**src/rtl/button_event.sv**
```systemverilog
// button_event: turns a debounced button level into press / release /
// long-hold / auto-repeat pulses plus a held level. All outputs are registered.
// Build option: define BUTTON_EVENT_AUTO_REPEAT_EN to enable o_repeat pulses
// while long-held; undefined, o_repeat stays 0 and the counter idles in LONG.
module button_event #(
    parameter int LONG_CYCLES   = 12_000_000,
    parameter int REPEAT_CYCLES = 2_400_000
) (
    input  logic i_clk,
    input  logic i_rst,
    input  logic i_level,
    output logic o_press,
    output logic o_release,
    output logic o_long,
    output logic o_repeat,
    output logic o_held
);

    // Counter must hold terminal values up to max(LONG, REPEAT) - 1.
    localparam int MAX_CYCLES = (LONG_CYCLES > REPEAT_CYCLES) ? LONG_CYCLES : REPEAT_CYCLES;
    localparam int CNT_W      = $clog2(MAX_CYCLES);
    localparam logic [CNT_W-1:0] LONG_TC = CNT_W'(LONG_CYCLES - 1);
`ifdef BUTTON_EVENT_AUTO_REPEAT_EN
    localparam logic [CNT_W-1:0] REP_TC  = CNT_W'(REPEAT_CYCLES - 1);
`endif

    typedef enum logic [1:0] {
        IDLE  = 2'd0,
        PRESS = 2'd1,
        LONG  = 2'd2
    } state_t;

    state_t           state_q, state_d;
    logic [CNT_W-1:0] cnt_q, cnt_d;
    logic             r_level_q;
    logic             press_q, press_d;
    logic             release_q, release_d;
    logic             long_q, long_d;
    logic             repeat_q, repeat_d;
    logic             held_q, held_d;
    logic             rise, fall;

    assign rise = i_level & ~r_level_q;
    assign fall = ~i_level & r_level_q;

    // Next-state, counter and output-pulse decode; release beats any terminal count.
    always_comb begin
        state_d   = state_q;
        cnt_d     = cnt_q;
        press_d   = 1'b0;
        release_d = 1'b0;
        long_d    = 1'b0;
        repeat_d  = 1'b0;
        case (state_q)
            IDLE: begin
                if (rise) begin
                    state_d = PRESS;
                    cnt_d   = '0;
                    press_d = 1'b1;
                end
            end
            PRESS: begin
                if (fall) begin
                    state_d   = IDLE;
                    cnt_d     = '0;
                    release_d = 1'b1;
                end else if (i_level) begin
                    if (cnt_q == LONG_TC) begin
                        state_d = LONG;
                        cnt_d   = '0;
                        long_d  = 1'b1;
                    end else begin
                        cnt_d = cnt_q + CNT_W'(1);
                    end
                end
            end
            LONG: begin
                if (fall) begin
                    state_d   = IDLE;
                    cnt_d     = '0;
                    release_d = 1'b1;
                end else begin
`ifdef BUTTON_EVENT_AUTO_REPEAT_EN
                    if (i_level) begin
                        if (cnt_q == REP_TC) begin
                            cnt_d    = '0;
                            repeat_d = 1'b1;
                        end else begin
                            cnt_d = cnt_q + CNT_W'(1);
                        end
                    end
`else
                    cnt_d = '0;
`endif
                end
            end
            default: begin
                state_d = IDLE;
                cnt_d   = '0;
            end
        endcase
        held_d = (state_d != IDLE);
    end

    // State, counter, level history and registered outputs.
    always_ff @(posedge i_clk or posedge i_rst) begin
        if (i_rst) begin
            state_q   <= IDLE;
            cnt_q     <= '0;
            r_level_q <= 1'b0;
            press_q   <= 1'b0;
            release_q <= 1'b0;
            long_q    <= 1'b0;
            repeat_q  <= 1'b0;
            held_q    <= 1'b0;
        end else begin
            state_q   <= state_d;
            cnt_q     <= cnt_d;
            r_level_q <= i_level;
            press_q   <= press_d;
            release_q <= release_d;
            long_q    <= long_d;
            repeat_q  <= repeat_d;
            held_q    <= held_d;
        end
    end

    assign o_press   = press_q;
    assign o_release = release_q;
    assign o_long    = long_q;
    assign o_repeat  = repeat_q;
    assign o_held    = held_q;

endmodule

```
**config.mk**
```make
export PLATFORM = asap7
export DESIGN_NAME = button_event
export DESIGN_NICKNAME = d
export VERILOG_FILES = /design/src/rtl/button_event.sv
export SDC_FILE = /design/constraint.sdc
export NUM_CORES = 1
export LEC_CHECK = 0
export BUFFER_PORTS_ARGS = -buffer_cell BUFx4_ASAP7_75t_R
export CORE_ASPECT_RATIO = 2
export CORE_MARGIN = 0.75
export CORE_UTILIZATION = 34
export CORNER = TC
export DETAILED_ROUTE_END_ITERATION = 8
export PLACE_DENSITY = 0.55
export SLEW_MARGIN = 20
export SYNTH_ARGS = -nofsm -noshare
export SYNTH_HDL_FRONTEND = slang
export SYNTH_SLANG_ARGS = --single-unit
```
**constraint.sdc**
```tcl
# times in ps, capacitances in fF
create_clock -name i_clk -period 590 [get_ports i_clk]
set_input_delay 177 -clock i_clk [delete_from_list [all_inputs] [get_ports i_clk]]
set_output_delay 177 -clock i_clk [all_outputs]
set_load 0.5 [all_outputs]
```
==> results.md <==
* Outcome: completed
* Ys async rst share at 1.00
* Commonest cells post-synth: 31 x DFFASRHQNx1, 21 x INVx1, 12 x AND3x1, 12 x OAI21x1, 11 x OR3x1
* Adder-cell share of the synthesized area at 0
* Drt first pass iters at 3
* Critical Path AT at slightly above 400 ps
* Ratio of cells with drive above 1 in the final layout at 0.237
* Placer congestion estimate at between 0.5 and 0.6
* Clock transition at the registers of the reported paths at 20 ps
* Compound-gate portion of the synthesized area at 0.161
* Final setup violating endpoints at 0
* I/O pin total at 8
* Period utilisation layout at 0.631
* Total track usage at 0.0584
* Maximum fanout along the worst path at 13
* Multi-input gate area at slightly above 10 um^2
* Maximum clock frequency at 2.69 GHz
* PD cells at between 4000 and 5000 nW/um^2
* Yosys warns at 1
* XOR/XNOR share of the synthesized area at 0.0409
* DP Worst Slack at approximately 160 ps
* Max Transition Viols Final at 0
* Register area at around 12 um^2
* DIE WIDTH at roughly 7.4 um
* Top FF cell, synth: DFFASRHQNx1
* FF-to-FF Start: cnt_q[0]$_DFFE_PP0P_
* Crit end category: flip-flop
* # DRC at 0
* Core ar. at between 60 and 70 um^2
* Clk sinks at 31
* Top cell type's share of synthesized area at 0.500
* Die Ht at 13.3 um
* Inserted Diodes at 0
* Final Skew at about 3.1 ps
* Port Buffer Count at 6
* DR WL/cell at around 1.4 um
* Cell row count at 43
* Post-synthesis instance total at ~160
* Starting density of the core at 0.347
* Slowest Stage Delay on Critical Path at between 70 and 80 ps
* RSZ-0062 raised after global routing: false
* Vias per inst at between 5 and 6
* Worst-Skew Late Latency at 55 ps
* TritonCTS clock tree: done
* Post-route ant nets at 0
* Largest cells by area after synthesis: DFFASRHQNx1 50%, OAI21x1 6.0%, OA211x2 5.0%, AND3x1 4.5%, OR3x1 4.1%
* Min-Delay Path Class: flip-flop to flip-flop
* Drt first-iter violations at 43
* Sum Neg Setup Slack at 0 ps
* Fin util at 0.418
* Simple-Gate Fraction of Synth Area at 0.227
* Post-CTS Hold Buffers at 0
* WP buf/inv at 1
* Fill count at about 360
* Root Buffer: BUFx4
* Synth-to-layout area growth at 20.5%
* Worst setup path startpoint: i_level
* Sequential fraction of the synthesis area at 0.500
* Synth area leader: DFFASRHQNx1
* Family with the most delay on the worst path: simple AND/OR/NAND/NOR gates
* Final setup margin at between 200 and 250 ps
* Count of cell types in the netlist at 26
* DP Wirelength at 296 um
* Full die area at slightly below 100 um^2
* Num CTS Buffers at 5
* Grt total ovfl at 0
* Cell Area, Synth at around 24 um^2
* Max IR drop VDD at 2.20 mV
* Max Cap Violations at 0
* Power, Total at 0.000116 W
* Min cycle time layout at 372 ps
* Rel. slew slack at 0.710
* Most frequent cell after synthesis: DFFASRHQNx1
* Vias at 1522
* Routed WL at ~400 um
* Postcts setup bufs at 0
* Critical path class: input port to flip-flop
* CP startpoint kind: input port
* Yosys reg bits at 31
* Post-CTS sizing at 0
* Synth Area per Inst at approximately 0.15 um^2
* Final Hold Viols at 0
* H-tree levels at 2
* Leakage at 17.9 nW
* Worst-Margin Slew at 92.7 ps
* Largest family of logic cells by synthesized area: simple AND/OR/NAND/NOR gates
* Crit-path slowest cell: OR4x1
* CP Cell Sequence: BUFx4, NAND2x1, OA211x2, OR4x1, XNOR2x2, AND2x2
* Nets@finish at 196
* Hold path startpoint: cnt_q[12]$_DFFE_PP0P_
* CTS max path bufs at 2
* First-pass GRT wire length at ~700 um
* Worst Path Required at approximately 630 ps
* Vias in the first global route at approximately 1500
* Largest net degree at the start of global routing at 32
-- cell families (layout without fill, tap and decap cells) --
family | count (synthesis) | after routing
flops | 31 | 31
xor+xnor | 6 | 6
other cells | 2 | 32
simple gates | 57 | 57
compound gates | 32 | 32
buf+inv | 29 | 36
-- power breakdown --
group          internal, W  switching, W
clock            0.0000286     0.0000216
combinational   0.00000774     0.0000100
sequential       0.0000422    0.00000526
total            0.0000786     0.0000369
-- per-layer routing --
| metal | wire, um | track usage | up-vias |
|---|---|---|---|
| M7 | 0 | 0 | - |
| M6 | 0 | 0 | 0 |
| M5 | 14 | 0.0275 | 0 |
| M4 | 16 | 0.0153 | 11 |
| M3 | 244 | 0.134 | 52 |
| M2 | 124 | 0.104 | 880 |
| M1 | - | - | 579 |
-- layout make-up --
class,count,share of cell area
repair buffers,7,0.0247
flip-flops and latches,31,0.415
clock inverters,1,0.00257
multi-input cells,95,0.356
clock buffers,7,0.0314
tie cells,32,0.0494
well taps,86,0.0886
inverters,21,0.0324
-- through the flow --
step	hold slack [ps]	area, um^2	cells
floorplan	68.1	24.8	187
finish	72.6	28.3	280
CTS	73.5	28.3	280
global route	75.0	28.3	280
global placement	72.9	27.4	272
detailed placement	73.8	27.4	272
-- cells in the final DEF (no fill, tap or decap), drive strengths merged, types with 4 or more instances in the layout --
| master | netlist | routed |
|---|---|---|
| XNOR2 | 4 | 4 |
| INV | 21 | 22 |
| OR2 | 5 | 5 |
| OR3 | 11 | 11 |
| OR4 | 9 | 9 |
| AND2 | 6 | 6 |
| OA211 | 10 | 10 |
| AO21 | 7 | 7 |
| BUF | 8 | 14 |
| AND3 | 12 | 12 |
| TIEHI | 1 | 31 |
| OR5 | 4 | 4 |
| NAND2 | 5 | 5 |
| OAI21 | 12 | 12 |
| DFFASRHQN | 31 | 31 |
-- worst register-to-register path, delay by kind of cell, from the launching register on --
| kind | cells | stage delay, ps |
|---|---|---|
| AND/OR/NAND/NOR | 3 | 164 |
| flip-flops | 1 | 85 |
| AO/OA/AOI/OAI | 2 | 115 |
-- worst paths after layout --
path | endpoint | slack (ps) | cells after the start
worst max-delay path | cnt_q[8]$_DFFE_PP0P_ | 218 | 6
worst min-delay path | cnt_q[12]$_DFFE_PP0P_ | 73 | 2
worst max register to register | cnt_q[18]$_DFFE_PP0P_ | 222 | 5
worst min register to register | cnt_q[12]$_DFFE_PP0P_ | 73 | 2
max in group asynchronous | cnt_q[14]$_DFFE_PP0P_ | 401 | 3
min in group asynchronous | o_press$_DFF_PP0_ | 162 | 3
-- state kept, by name, indices dropped and copies added (netlist names) --
name / flops
cnt_q: 24
o_held: 1
o_long: 1
o_press: 1
o_release: 1
r_level_q: 1
state_q: 2
No activity file was read; power rests on OpenSTA's default activity.
